<file path="src/rtl/sdram_pkg.sv">
// Shared types and address decode for the SDRAM host command front end.
package sdram_pkg;

   localparam int ROW_BITS  = 13;
   localparam int COL_BITS  = 9;
   localparam int BANK_BITS = 2;
   localparam int DATA_BITS = 16;
   localparam int ADDR_BITS = ROW_BITS + BANK_BITS + COL_BITS;

   typedef struct packed {
      logic                 write;
      logic [BANK_BITS-1:0] bank;
      logic [ROW_BITS-1:0]  row;
      logic [COL_BITS-1:0]  col;
      logic [DATA_BITS-1:0] wdata;
   } cmd_t;

   // Host word address is laid out as {row, bank, col}.
   function automatic cmd_t make_cmd(input logic                 write,
                                     input logic [ADDR_BITS-1:0] addr,
                                     input logic [DATA_BITS-1:0] wdata);
      cmd_t c;
      c.write = write;
      c.col   = addr[COL_BITS-1:0];
      c.bank  = addr[COL_BITS +: BANK_BITS];
      c.row   = addr[COL_BITS+BANK_BITS +: ROW_BITS];
      c.wdata = wdata;
      return c;
   endfunction

endpackage

</file>
<file path="src/rtl/sdram_open_row_table.sv">
// Per-bank open-row tracker with set/clear/init-clear and a bank+row lookup.
module sdram_open_row_table #(
   parameter int BANK_BITS = 2,
   parameter int ROW_BITS  = 13
) (
   input  logic                 clk,
   input  logic                 rst_n,
   input  logic                 in_init,
   input  logic                 set_pulse,
   input  logic [BANK_BITS-1:0] set_bank,
   input  logic [ROW_BITS-1:0]  set_row,
   input  logic                 clear_pulse,
   input  logic [BANK_BITS-1:0] clear_bank,
   input  logic [BANK_BITS-1:0] lookup_bank,
   input  logic [ROW_BITS-1:0]  lookup_row,
   output logic                 hit
);

   localparam int NB = 1 << BANK_BITS;

   logic [NB-1:0]       open_v;
   logic [ROW_BITS-1:0] open_row [NB];

   always_ff @(posedge clk or negedge rst_n) begin
      if (!rst_n) begin
         open_v <= '0;
         // NOTE: the row array is small and must read as zero after reset, so it is reset like any flop.
         for (int i = 0; i < NB; i++) open_row[i] <= '0;
      end else if (in_init) begin
         open_v <= '0;
      end else begin
         // NOTE: later non-blocking assignment to the same bit wins, which makes set beat clear on one bank.
         if (clear_pulse) open_v[clear_bank] <= 1'b0;
         if (set_pulse) begin
            open_v[set_bank]   <= 1'b1;
            open_row[set_bank] <= set_row;
         end
      end
   end

   assign hit = open_v[lookup_bank] && (open_row[lookup_bank] == lookup_row);

endmodule

</file>
<file path="src/rtl/sdram_cmd_pipe.sv">
// Host request front end: decode into stage R, hand over to stage Q, open-row hit.
// Macro SDRAM_ROW_HIT_EN builds the open-row table; without it row_hit is tied 0.
module sdram_cmd_pipe #(
   parameter int ROW_BITS  = sdram_pkg::ROW_BITS,
   parameter int COL_BITS  = sdram_pkg::COL_BITS,
   parameter int BANK_BITS = sdram_pkg::BANK_BITS,
   parameter int DATA_BITS = sdram_pkg::DATA_BITS,
   parameter int ADDR_BITS = ROW_BITS + BANK_BITS + COL_BITS
) (
   input  logic                 clk,
   input  logic                 rst_n,
   input  logic                 host_valid,
   output logic                 host_ready,
   input  logic                 host_write,
   input  logic [ADDR_BITS-1:0] host_addr,
   input  logic [DATA_BITS-1:0] host_wdata,
   input  logic                 in_init,
   input  logic                 accept_q_pulse,
   input  logic                 set_active_pulse,
   input  logic [BANK_BITS-1:0] set_bank,
   input  logic [ROW_BITS-1:0]  set_row,
   input  logic                 clear_active_pulse,
   input  logic [BANK_BITS-1:0] clear_bank,
   output logic                 cmd_valid_r,
   output logic                 cmd_write_r,
   output logic [BANK_BITS-1:0] new_bank,
   output logic [COL_BITS-1:0]  new_col,
   output logic [ROW_BITS-1:0]  new_row,
   output logic                 cmd_write_q,
   output logic [BANK_BITS-1:0] cur_bank,
   output logic [COL_BITS-1:0]  cur_col,
   output logic [ROW_BITS-1:0]  cur_row,
   output logic [DATA_BITS-1:0] cur_wdata,
   output logic                 row_hit
);

   import sdram_pkg::*;

   cmd_t r_q;
   cmd_t q_q;
   logic r_valid;
   logic host_fire;

   assign host_ready = !in_init && (!r_valid || accept_q_pulse);
   assign host_fire  = host_valid && host_ready;

   always_ff @(posedge clk or negedge rst_n) begin
      if (!rst_n) begin
         r_valid <= 1'b0;
         r_q     <= '0;
         q_q     <= '0;
      end else begin
         // NOTE: non-blocking assignments let Q capture the old R while R reloads on the same edge.
         if (accept_q_pulse && r_valid) q_q <= r_q;
         if (host_fire) begin
            r_q     <= make_cmd(host_write, host_addr, host_wdata);
            r_valid <= 1'b1;
         end else if (accept_q_pulse) begin
            r_valid <= 1'b0;
         end
      end
   end

   assign cmd_valid_r = r_valid;
   assign cmd_write_r = r_q.write;
   assign new_bank    = r_q.bank;
   assign new_col     = r_q.col;
   assign new_row     = r_q.row;
   assign cmd_write_q = q_q.write;
   assign cur_bank    = q_q.bank;
   assign cur_col     = q_q.col;
   assign cur_row     = q_q.row;
   assign cur_wdata   = q_q.wdata;

`ifdef SDRAM_ROW_HIT_EN
   logic table_hit;

   sdram_open_row_table #(
      .BANK_BITS (BANK_BITS),
      .ROW_BITS  (ROW_BITS)
   ) u_open_row_table (
      .clk         (clk),
      .rst_n       (rst_n),
      .in_init     (in_init),
      .set_pulse   (set_active_pulse),
      .set_bank    (set_bank),
      .set_row     (set_row),
      .clear_pulse (clear_active_pulse),
      .clear_bank  (clear_bank),
      .lookup_bank (r_q.bank),
      .lookup_row  (r_q.row),
      .hit         (table_hit)
   );

   assign row_hit = r_valid && table_hit;
`else
   // Closed-page build: table controls are accepted but have no effect.
   logic unused_table_ctrl;
   assign unused_table_ctrl = ^{set_active_pulse, set_bank, set_row, clear_active_pulse, clear_bank};
   assign row_hit = 1'b0;
`endif

endmodule

</file>
<file path="config.mk">
export PLATFORM = asap7
export DESIGN_NAME = sdram_cmd_pipe
export DESIGN_NICKNAME = d
export VERILOG_FILES = /design/src/rtl/sdram_pkg.sv /design/src/rtl/sdram_open_row_table.sv /design/src/rtl/sdram_cmd_pipe.sv
export SDC_FILE = /design/constraint.sdc
export NUM_CORES = 1
export LEC_CHECK = 0
export ABC_CLOCK_PERIOD_IN_PS = 770
export BUFFER_PORTS_ARGS = -buffer_cell BUFx2_ASAP7_75t_R
export CORE_ASPECT_RATIO = 1.2
export CORE_UTILIZATION = 33
export CORNER = WC
export DETAILED_ROUTE_END_ITERATION = 8
export SLEW_MARGIN = 20
export SYNTH_ARGS = -nofsm -noshare
export SYNTH_HDL_FRONTEND = slang
export SYNTH_SLANG_ARGS = --single-unit
</file>
<file path="constraint.sdc">
# times in ps, capacitances in fF
create_clock -name clk -period 770 [get_ports clk]
set_clock_uncertainty 10 [all_clocks]
set_input_delay 0 -clock clk [delete_from_list [all_inputs] [get_ports clk]]
set_output_delay 0 -clock clk [all_outputs]
set_load 0.5 [all_outputs]
</file>
== Word level (Yosys, flattened, before mapping) ==
Index checks and enable logic that the tools add are counted.
Operators by class
  add/sub/neg operators: 0
  multiply operators: 0
  divide/modulo/power cells: 0
  order comparisons: 0
  equal/unequal tests: 0
  shift operators: 0
  multiplexer cells: 2
  bitwise gates (word level): 0
  reductions and logical operators: 7
Operator list (number)
  1-bit logical AND: 3
  1-bit logical NOT: 2
  1-bit 2-to-1 mux: 2
  2-bit nonzero test: 1
  1-bit logical OR: 1
Storage, ports and cells
  register bits after elaboration: 83
  latch bits: 0
  memory bits (writable): 0
  bits in read-only memories: 0
  input port bits: 65
  word-level logic and storage cells: 20
  memories kept: 0

== Longest topological paths before layout ==
Gate-level depths: netlist of run 1.
  depth in word-level cells: 5
  gate-level depth with buffers: 5
  mapped depth without buffers: 3

== Least setup slack after synthesis of run 1 ==
No wires, ideal clock.
  path type: register -> register
  start point: reg r_valid, in the netlist cmd_valid_r
  end point: reg q_q, in the netlist cmd_write_q
  data arrival time: 274.7 ps
  required time: 725.9 ps
  slack: 451.2 ps
  cell stages (with the launch flop): 5
  cell sequence: DFFASRHQNx1 INVx1 NAND2x1 BUFx2 OA21x2
On the way
  cells in the longest elaborated chain, start to end: 1
Ends and longest elaborated chain
  start: declaration: line sdram_cmd_pipe.sv:41  | logic r_valid;
  start signal: assignment: line sdram_cmd_pipe.sv:49  | r_valid <= 1'b0;
  start signal: assignment: line sdram_cmd_pipe.sv:57  | r_valid <= 1'b1;
  start signal: assignment: line sdram_cmd_pipe.sv:59  | r_valid <= 1'b0;
  1-bit logical AND: line sdram_cmd_pipe.sv:54  | if (accept_q_pulse && r_valid) q_q <= r_q;
  end signal: assignment: line sdram_cmd_pipe.sv:54
  end: declaration: line sdram_cmd_pipe.sv:40  | cmd_t q_q;
No other way between the ends.
A chain may end at the register's enable or synchronous reset.

== Worst setup path in the final report of run 1 ==
  start point: in accept_q_pulse
  end point: out host_ready
On the way
  cells in the longest elaborated chain, start to end: 2
Ends and longest elaborated chain
  start: declaration: line sdram_cmd_pipe.sv:18  | input logic accept_q_pulse,
  1-bit logical OR: line sdram_cmd_pipe.sv:44  | assign host_ready = !in_init && (!r_valid || accept_q_pulse);
  1-bit logical AND: line sdram_cmd_pipe.sv:44
  end: declaration: line sdram_cmd_pipe.sv:13  | output logic host_ready,
No other way between the ends.

==> implementation parameters, run 1 <==
Parameter                              Value

CTS
  Master cell of the clock root buffer    BUFx4_ASAP7_75t_R
  Clock-pin slew on the worst setup and hold paths    38 ps
  Number of buffers inserted during clock tree synthesis    9
  Maximum number of buffers from clock root to sink    2
  Post-CTS Hold Fix Bufs    127
  Clk sink count    83
  Worst skew pair latency    93 ps
  Clock tree from TritonCTS    done
  Setup Buffers After CTS    0
  H-tree depth reported by CTS    3

Detailed routing
  First-pass iteration count of the detailed router    4
  Routed length on M2    494 um
  M4 WL    122 um
  Routed vias/inst    5.763
  Average detailed-routed wire length per instance    1.702 um
  DRC viols    0
  Routed Antenna Nets    0
  Via count    4564
  Final wirelength    1.348 mm
  Drt initial violations    90
  M3 Routed Length    666 um

Yosys
  Portion of the post-synthesis area used by sequential elements    55.83%
  Post-synthesis instance area    56.35 um2
  Area fraction in compound gates after synthesis    21.35%
  Cell type with the highest aggregate area in the netlist    DFFASRHQNx1_ASAP7_75t_R
  Count of state elements after synthesis    83
  Area share of xor/xnor cells in the synthesized design    0%
  Avg Synthesized Cell Area    0.1430 um2
  Combinational family with the most area after synthesis    compound AO/OA/AOI/OAI gates
  Main area contributors after synthesis    DFFASRHQNx1_ASAP7_75t_R (56%), AND4x1_ASAP7_75t_R (7.4%), OA21x2_ASAP7_75t_R (7.4%), AO21x2_ASAP7_75t_R (7.2%), AO21x1_ASAP7_75t_R (6.7%)
  Cells after synthesis    394
  Post-synthesis share of cell area spent on full adders, half adders and majority gates    0%
  Area fraction in and, or, nand and nor cells after synthesis    8.331%
  Yosys warning total    1
  Count of unique library cells instantiated by Yosys    16
  Top cell type's share of synthesized area    55.83%

Timing
  RSZ-0062 raised after global routing    no
  Endpoints failing setup    0
  Final Hold Vio Count    0
  Setup TNS Final    0 ps
  Count of final max-slew check failures    0
  Worst relative slew slack    24.05%
  Setup WS post-layout    315.5 ps
  Slew of the pin with the lowest slew margin    243.0 ps
  Peak Freq    2.200 GHz
  Tightest hold margin    3.862 ps
  Final period demand of the worst path    454.5 ps
  Period utilisation layout    59.03%

Placed design
  Number of port buffers    113
  Post-Place Setup Slack    267.5 ps
  HPWL reported at the end of detailed placement    832.8 um
  Inst Count DP    646
  Gpl congestion    0.5314

Final layout
  Layout Cells excl Fill    792
  Core utilization of the finished layout    47.36%
  Fraction of layout cells with a size suffix above 1    51.31%
  Fin nets    749
  Signed area change from the synthesized netlist to the final layout    40.18%
  Diodes inserted    0

Die
  Vertical die dimension    16.32 um
  Initial cell density of the core    33.79%
  Die W    13.93 um
  Die area    227.3 um2
  Floorplan Core Area    166.8 um2
  Count of standard-cell rows    52
  Number of placed I/O pins    134

Setup path
  Crit path required time    760 ps
  CP Max Fanout    42
  Capturing element type of the critical path    output pin
  Worst Setup Start Kind    primary input
  Data arrival time of the critical path    445 ps
  Crit Path Category    primary input to output pin

Status
  Outcome    finished, final reports clean

Power and ir drop
  Maximum ir drop on the vdd rail    0.7843 mV
  Static leakage power    0.7475 uW
  Power density over cell area    3436 nW/um2

GRT
  Global routing usage summed across all routing layers    7.435%
  Grt total ovfl    0
  Maximum number of pins on one net before global-route repair    54
  Wire length of the first global-routing pass    2.154 mm
  Via count of the first global-routing pass    4558

Run
  Count of maximum capacitance violations    0

Worst hold path
  Worst min-delay path category    primary input to flip-flop
-- critical path, cell delays in order --
cell,delay [ps]
BUFx2_ASAP7_75t_R,89
BUFx2_ASAP7_75t_R,105
OR2x2_ASAP7_75t_R,148
AND2x2_ASAP7_75t_R,65
BUFx2_ASAP7_75t_R,27
-- stage by stage --
step                instance area, um2  power (uW)
global route                     78.99       281.9
finish                           78.99       271.4
detailed placement               67.52       206.2
floorplan                        59.94       181.8
global placement                 67.29       205.0
CTS                              78.48       273.0
-- cells in the mapped netlist --
library cell	instances
AND2x2_ASAP7_75t_R	1
AND4x1_ASAP7_75t_R	41
AO21x1_ASAP7_75t_R	43
AO21x2_ASAP7_75t_R	40
BUFx2_ASAP7_75t_R	45
BUFx3_ASAP7_75t_R	4
BUFx6f_ASAP7_75t_R	5
DFFASRHQNx1_ASAP7_75t_R	83
INVx1_ASAP7_75t_R	85
NAND2x1_ASAP7_75t_R	1
NOR2x2_ASAP7_75t_R	1
OA21x2_ASAP7_75t_R	41
OR2x2_ASAP7_75t_R	1
OR3x2_ASAP7_75t_R	1
TIEHIx1_ASAP7_75t_R	1
TIELOx1_ASAP7_75t_R	1
-- layout by cell type, fill, tap and decap left out, drive strengths merged --
cell type	n
DFFASRHQN	83
OA21	41
TIEHI	83
OR2	1
NOR2	1
OR3	1
AND4	41
AO21	83
BUF	265
TIELO	1
INV	86
NAND2	1
AND2	1
-- state kept, by name (all words and copies together), names as in the netlist --
name         flops
cmd_valid_r      1
cmd_write_q      1
cmd_write_r      1
cur_bank         2
cur_col          9
cur_row         13
cur_wdata       16
new_bank         2
new_col          9
new_row         13
r_q             16
-- layout make-up --
| cell class | count | area (um2) |
|---|---|---|
| repair buffers | 251 | 18.75 |
| clock inverters | 1 | 0.08748 |
| tie cells | 84 | 3.674 |
| multi-input cells | 170 | 16.72 |
| well taps | 104 | 3.033 |
| fillers | 879 | 87.80 |
| clock buffers | 14 | 1.516 |
| flip-flops and latches | 83 | 31.46 |
| inverters | 85 | 3.747 |
-- cell families (layout without fill, tap and decap cells) --
family	count (synthesis)	after routing
buffers and inverters	139	351
AOI/OAI and AO/OA	124	124
other	2	84
and+or+nand+nor	46	46
DFF	83	83
-- power breakdown --
part	switching (uW)	internal, uW	total, uW
sequential	5.47	113	118
combinational	40.1	52.8	93.5
clock	32.2	27.6	59.7
-- metal layers --
metal / GRT usage [%] / part of all wire (%) / up-vias
M7: 0 / 0 / -
M6: 0 / 0 / 0
M5: 2.503 / 4.7 / 0
M4: 2.670 / 9.1 / 72
M3: 15.72 / 49 / 271
M2: 15.34 / 37 / 2475
M1: - / - / 1746
-- worst paths after layout --
| path | slack (ps) | cells after the start | to | from |
|---|---|---|---|---|
| hold reg to reg | 92 | 2 | cur_wdata[14]$_DFFE_PN0P_ | r_q[14]$_DFFE_PN0P_ |
| setup / recovery | 315 | 5 | host_ready | accept_q_pulse |
| hold / removal | 4 | 3 | cur_col[4]$_DFFE_PN0P_ | accept_q_pulse |
| setup reg to reg | 338 | 6 | cur_row[1]$_DFFE_PN0P_ | cmd_valid_r$_DFFE_PN0P_ |
| max in group asynchronous | 656 | 5 | cur_col[6]$_DFFE_PN0P_ | rst_n |
| min in group asynchronous | 9 | 5 | cur_row[8]$_DFFE_PN0P_ | rst_n |
(Power assumes the default switching activity.)
==> run 2: changes to the inputs <==
--- a/config.mk
+++ b/config.mk
@@ -5,7 +5,7 @@
 export SDC_FILE = /design/constraint.sdc
 export NUM_CORES = 1
 export LEC_CHECK = 0
-export ABC_CLOCK_PERIOD_IN_PS = 770
+export ABC_CLOCK_PERIOD_IN_PS = 450
 export BUFFER_PORTS_ARGS = -buffer_cell BUFx2_ASAP7_75t_R
 export CORE_ASPECT_RATIO = 1.2
 export CORE_UTILIZATION = 33
==> constraint.sdc (replaced) <==
# times in ps, capacitances in fF
create_clock -name clk -period 450 [get_ports clk]
set_clock_uncertainty 10 [all_clocks]
set_input_delay 0 -clock clk [delete_from_list [all_inputs] [get_ports clk]]
set_output_delay 0 -clock clk [all_outputs]
set_load 0.5 [all_outputs]
==> run 2 against run 1 <==
  * Clock-buffer cell count grew 1
  * Final area grew 1.5%
  * Utilization grew 0.69 points
  * Clock power grew 96%
  * Via count shrank 0.44%
  * Sequential power grew 71%
  * First-iteration DRC count grew 52%
  * Critical path type is now flip-flop to output pin
==> implementation parameters, run 2 (same netlist as run 1, synthesis figures left out) <==
Parameter                              Value

Status
  Outcome    finished, final reports clean

Timing
  Endpoints failing setup    0
  RSZ-0062 raised after global routing    no
  Count of final max-slew check failures    0
  Final period demand of the worst path    420.4 ps
  Period utilisation layout    93.42%
  Slew of the pin with the lowest slew margin    238.8 ps
  Peak Freq    2.379 GHz
  Tightest hold margin    1.844 ps
  Worst relative slew slack    25.39%
  Final Hold Vio Count    0
  Setup TNS Final    0 ps

CTS
  Maximum number of buffers from clock root to sink    2
  Clock tree from TritonCTS    done
  H-tree depth reported by CTS    3
  Worst skew pair latency    93 ps
  Clock-pin slew on the worst setup and hold paths    34 ps
  Number of buffers inserted during clock tree synthesis    9
  Master cell of the clock root buffer    BUFx4_ASAP7_75t_R
  Clk sink count    83
  Setup Buffers After CTS    0

Detailed routing
  Drt initial violations    137
  Routed Antenna Nets    0
  Final wirelength    1.352 mm
  Average detailed-routed wire length per instance    1.690 um
  M4 WL    124 um
  DRC viols    0
  M3 Routed Length    677 um
  Routed vias/inst    5.680
  Via count    4544
  Routed length on M2    487 um
  First-pass iteration count of the detailed router    4

Die
  Floorplan Core Area    166.8 um2
  Die W    13.93 um
  Initial cell density of the core    33.79%
  Vertical die dimension    16.32 um
  Number of placed I/O pins    134
  Count of standard-cell rows    52
  Die area    227.3 um2

GRT
  Wire length of the first global-routing pass    2.140 mm
  Maximum number of pins on one net before global-route repair    48
  Via count of the first global-routing pass    4399
  Global routing usage summed across all routing layers    7.463%
  Grt total ovfl    0

Setup path
  Data arrival time of the critical path    410 ps
  Capturing element type of the critical path    output pin
  Crit path required time    440 ps
  Crit Path Category    flip-flop to output pin
  Worst Setup Start Kind    flip-flop
  CP Max Fanout    16

Placed design
  Number of port buffers    113
  Inst Count DP    650
  Gpl congestion    0.5413
  HPWL reported at the end of detailed placement    860.8 um

Power and ir drop
  Maximum ir drop on the vdd rail    1.574 mV
  Static leakage power    0.7709 uW
  Power density over cell area    5991 nW/um2
  Tot Pwr    480.1 uW

Run
  Count of maximum capacitance violations    0

Final layout
  Layout Cells excl Fill    800
  Highest-count cells in the layout ignoring fill and taps    BUFx2_ASAP7_75t_R (251), INVx1_ASAP7_75t_R (83), DFFASRHQNx1_ASAP7_75t_R (83), TIEHIx1_ASAP7_75t_R (83), AO21x1_ASAP7_75t_R (43)
  Fin nets    757
  Signed area change from the synthesized netlist to the final layout    42.22%
  Diodes inserted    0
  Fraction of layout cells with a size suffix above 1    51.87%
  Commonest non-fill, non-tap cell in the layout    BUFx2_ASAP7_75t_R

Worst hold path
  Worst min-delay path category    primary input to asynchronous set/reset pin
==> run 2: cell types whose count changed in the layout (fill, tap and decap cells not counted), sizes merged <==
cell / change
BUF: +9
INV: -1
==> run 2: worst paths after layout <==
path,from,endpoint,slack (ps),depth (start not counted)
worst max-delay path,cmd_valid_r$_DFFE_PN0P_,host_ready,30,4
worst min-delay path,rst_n,cur_row[8]$_DFFE_PN0P_,2,5
worst max register to register,cmd_valid_r$_DFFE_PN0P_,new_row[7]$_DFFE_PN0P_,58,5
worst min register to register,new_row[5]$_DFFE_PN0P_,cur_row[5]$_DFFE_PN0P_,92,2
max in group asynchronous,rst_n,new_row[10]$_DFFE_PN0P_,345,6
min in group clk,host_valid,new_row[2]$_DFFE_PN0P_,9,4
==> run 2: metal layers <==
layer | vias up | part of all wire (%) | GRT usage (%)
M7 | - | 0 | 0
M2 | 2440 | 36 | 15.57
M3 | 265 | 50 | 15.46
M6 | 0 | 0 | 0
M5 | 0 | 4.7 | 2.594
M1 | 1762 | - | -
M4 | 77 | 9.2 | 2.827
==> run 2: layout make-up <==
| class | instances | area (um2) |
|---|---|---|
| inverters | 85 | 3.747 |
| tie cells | 84 | 3.674 |
| clock buffers | 15 | 1.925 |
| multi-input cells | 170 | 16.72 |
| well taps | 104 | 3.033 |
| fillers | 868 | 86.65 |
| repair buffers | 259 | 19.58 |
| flip-flops and latches | 83 | 31.46 |
==> run 2: worst max-delay path, cell delays in order, from the launching register on <==
cell and delay, ps:
DFFASRHQNx1_ASAP7_75t_R 119, OR2x2_ASAP7_75t_R 78, BUFx6f_ASAP7_75t_R 51, AND2x2_ASAP7_75t_R 36, BUFx2_ASAP7_75t_R 28
==> run 2: where the power goes <==
part           total, uW  switching, uW  internal [uW]
sequential           202           9.45            193
clock                117           55.1           61.8
combinational        161           68.7           91.7
==> run 2: what timing repair did <==
item | CTS | global route
setup endpoints to repair | 0 | 0
hold buffers | 132 | 1
hold endpoints to repair | 92 | 4
==> run 2: through the flow <==
step                setup WS, ps  cell area (um2)  utilization, %
finish                     29.63            80.15           48.05
global route               14.98            80.15           48.05
CTS                        27.40            79.67           47.76
detailed placement         69.62            68.02           40.78
global placement           74.15            68.02           40.78
floorplan                  131.2            59.94               -
==> run 3: changes to the inputs <==
--- a/config.mk
+++ b/config.mk
@@ -6,11 +6,12 @@
 export NUM_CORES = 1
 export LEC_CHECK = 0
 export ABC_CLOCK_PERIOD_IN_PS = 450
-export BUFFER_PORTS_ARGS = -buffer_cell BUFx2_ASAP7_75t_R
 export CORE_ASPECT_RATIO = 1.2
-export CORE_UTILIZATION = 33
+export CORE_MARGIN = 1
+export CORE_UTILIZATION = 38
 export CORNER = WC
 export DETAILED_ROUTE_END_ITERATION = 8
+export DONT_BUFFER_PORTS = 1
 export SLEW_MARGIN = 20
 export SYNTH_ARGS = -nofsm -noshare
 export SYNTH_HDL_FRONTEND = slang
==> run 3 against run 2 <==
  * First-iteration DRC count down 31%
  * Fmax down 2.4%
  * Power is 3.0% lower
  * Largest power group unchanged
  * Setup slack got worse by 10 ps
  * Utilization is 3.4 points higher
  * Final area fell by 6.0%
  * Clock power is essentially flat
  * Worst hold slack improved by 4.3 ps
==> implementation parameters, run 3 (same netlist as run 1, synthesis figures left out) <==
Parameter                              Value

Final layout
  Highest-count cells in the layout ignoring fill and taps    BUFx2_ASAP7_75t_R (183), INVx1_ASAP7_75t_R (83), DFFASRHQNx1_ASAP7_75t_R (83), TIEHIx1_ASAP7_75t_R (83), AO21x1_ASAP7_75t_R (43)
  Diodes inserted    0
  Core utilization of the finished layout    51.44%
  Total of fill cells in the finished design    726
  Fraction of layout cells with a size suffix above 1    46.91%
  Commonest non-fill, non-tap cell in the layout    BUFx2_ASAP7_75t_R
  Area occupied by registers    31.46 um2
  Signed area change from the synthesized netlist to the final layout    33.69%
  Multi-input logic area    16.72 um2
  Fin nets    691

Timing
  Worst relative slew slack    24.89%
  RSZ-0062 raised after global routing    no
  Count of final max-slew check failures    0
  Slew of the pin with the lowest slew margin    240.4 ps
  Final Hold Vio Count    0
  Final period demand of the worst path    430.5 ps
  Setup TNS Final    0 ps
  Period utilisation layout    95.67%
  Peak Freq    2.323 GHz
  Endpoints failing setup    0

Power and ir drop
  Maximum ir drop on the vdd rail    2.723 mV
  Sequential group share of total power    43.4%
  Fraction of power consumed by the clock network    25.5%
  Internal power    332.9 uW
  Proportion of power drawn by combinational gates    31.0%
  Static leakage power    0.7161 uW
  Power spent charging and discharging nets    132.1 uW
  Power density over cell area    6183 nW/um2
  Switching power share of the total    28.37%

Setup path
  Worst Setup Start Kind    flip-flop
  Crit path cell chain    OR2x2, BUFx3, AND4x1, BUFx2, AO21x2, BUFx2, BUFx2
  CP Max Fanout    27
  Slowest CP cell    DFFASRHQNx1_ASAP7_75t_R
  Number of buffer and inverter stages on the critical path    4
  Crit path required time    503 ps
  Top cell by count, worst path    BUFx2_ASAP7_75t_R
  Crit Path Category    flip-flop to flip-flop
  Slowest stage delay, CP    114 ps
  Largest delay contributor family on the critical path    buffers and inverters
  Capturing element type of the critical path    flip-flop
  Data arrival time of the critical path    484 ps

GRT
  Wire length of the first global-routing pass    1.950 mm
  Maximum number of pins on one net before global-route repair    84
  Grt total ovfl    0
  Global routing usage summed across all routing layers    7.698%
  Via count of the first global-routing pass    3874

Die
  Initial cell density of the core    38.48%
  Die W    13.12 um
  Floorplan Core Area    146.5 um2
  Number of placed I/O pins    134
  Die area    201.2 um2
  Vertical die dimension    15.34 um
  Count of standard-cell rows    49

Run
  Count of maximum capacitance violations    0

Placed design
  Gpl congestion    0.5361
  HPWL reported at the end of detailed placement    751 um
  Number of port buffers    0

Detailed routing
  Average detailed-routed wire length per instance    1.881 um
  Routed vias/inst    5.984
  Drt initial violations    95
  Final wirelength    1.371 mm
  First-pass iteration count of the detailed router    4
  DRC viols    0
  Routed Antenna Nets    0
  Via count    4362

CTS
  Clock tree from TritonCTS    done
  H-tree depth reported by CTS    3
  Maximum number of buffers from clock root to sink    2
  Clock-pin slew on the worst setup and hold paths    39 ps
  Setup Buffers After CTS    0
  Clk sink count    83
  Master cell of the clock root buffer    BUFx4_ASAP7_75t_R
  Number of buffers inserted during clock tree synthesis    9
  Worst skew pair latency    94 ps

Status
  Outcome    finished, final reports clean

Worst hold path
  Worst min-delay path category    primary input to asynchronous set/reset pin
run 3: changes by cell type in the layout (fill, tap and decap cells not counted), sizes merged:
cell / before / now
BUF: 274 / 207
INV: 85 / 87
run 3: through the flow:
| stage | cell area (um2) | hold slack (ps) | std cells | setup slack, ps | total power (uW) |
|---|---|---|---|---|---|
| 2_1_floorplan | 59.94 | -38.25 | 476 | 131.2 | 310.7 |
| 3_3_place_gp | 58.87 | -36.31 | 525 | 71.04 | 309.4 |
| 3_5_place_dp | 58.87 | -36.55 | 525 | 69.37 | 310.8 |
| 4_1_cts | 69.04 | -84.10 | 650 | 35.53 | 452.7 |
| 5_1_grt | 75.33 | 10.57 | 729 | 8.208 | 482.7 |
| 6_report | 75.33 | 6.110 | 729 | 19.49 | 465.8 |
run 3: worst paths after layout:
path	startpoint	endpoint	slack [ps]	depth (start not counted)
max	cmd_valid_r$_DFFE_PN0P_	new_row[1]$_DFFE_PN0P_	19	7
max reg2reg	cmd_valid_r$_DFFE_PN0P_	new_row[1]$_DFFE_PN0P_	19	7
min in group clk	host_wdata[15]	r_q[15]$_DFFE_PN0P_	22	6
min	rst_n	cur_row[0]$_DFFE_PN0P_	6	5
min reg2reg	r_q[12]$_DFFE_PN0P_	cur_wdata[12]$_DFFE_PN0P_	90	2
max in group asynchronous	rst_n	cur_wdata[5]$_DFFE_PN0P_	337	5
run 3: power by group through the flow:
stage	Combinational, uW	Sequential, uW	Clock (uW)
after CTS	129	202	121
after global placement	103	206	0
after global routing	153	204	126
final	144	202	119
after floorplan	105	205	0
after detailed placement	104	207	0
run 3: worst min-delay path, delay by kind of cell:
family | cells | cell delay (ps)
buffers and inverters | 5 | 161
run 3: area by class of cell:
type | instances | area share, %
flip-flops and latches | 83 | 41.76
multi-input cells | 170 | 22.20
repair buffers | 193 | 19.72
inverters | 85 | 4.974
tie cells | 84 | 4.877
well taps | 98 | 3.793
clock buffers | 14 | 2.458
clock inverters | 2 | 0.2129
run 3: what timing repair did:
| action | 4_1_cts | 5_1_grt |
|---|---|---|
| endpoints found under the hold margin | 166 | 83 |
| endpoints found under the setup margin | 0 | 0 |
| hold buffers | 109 | 75 |
run 3: metal layers:
layer	vias to the layer above	part of all wire [%]	wire length [um]	track usage (%)
M1	1631	-	-	-
M2	2334	33	447	15.20
M3	304	49	675	15.46
M4	93	9.6	132	2.741
M5	0	8.4	115	4.523
M6	0	0	0	0
M7	-	0	0	0
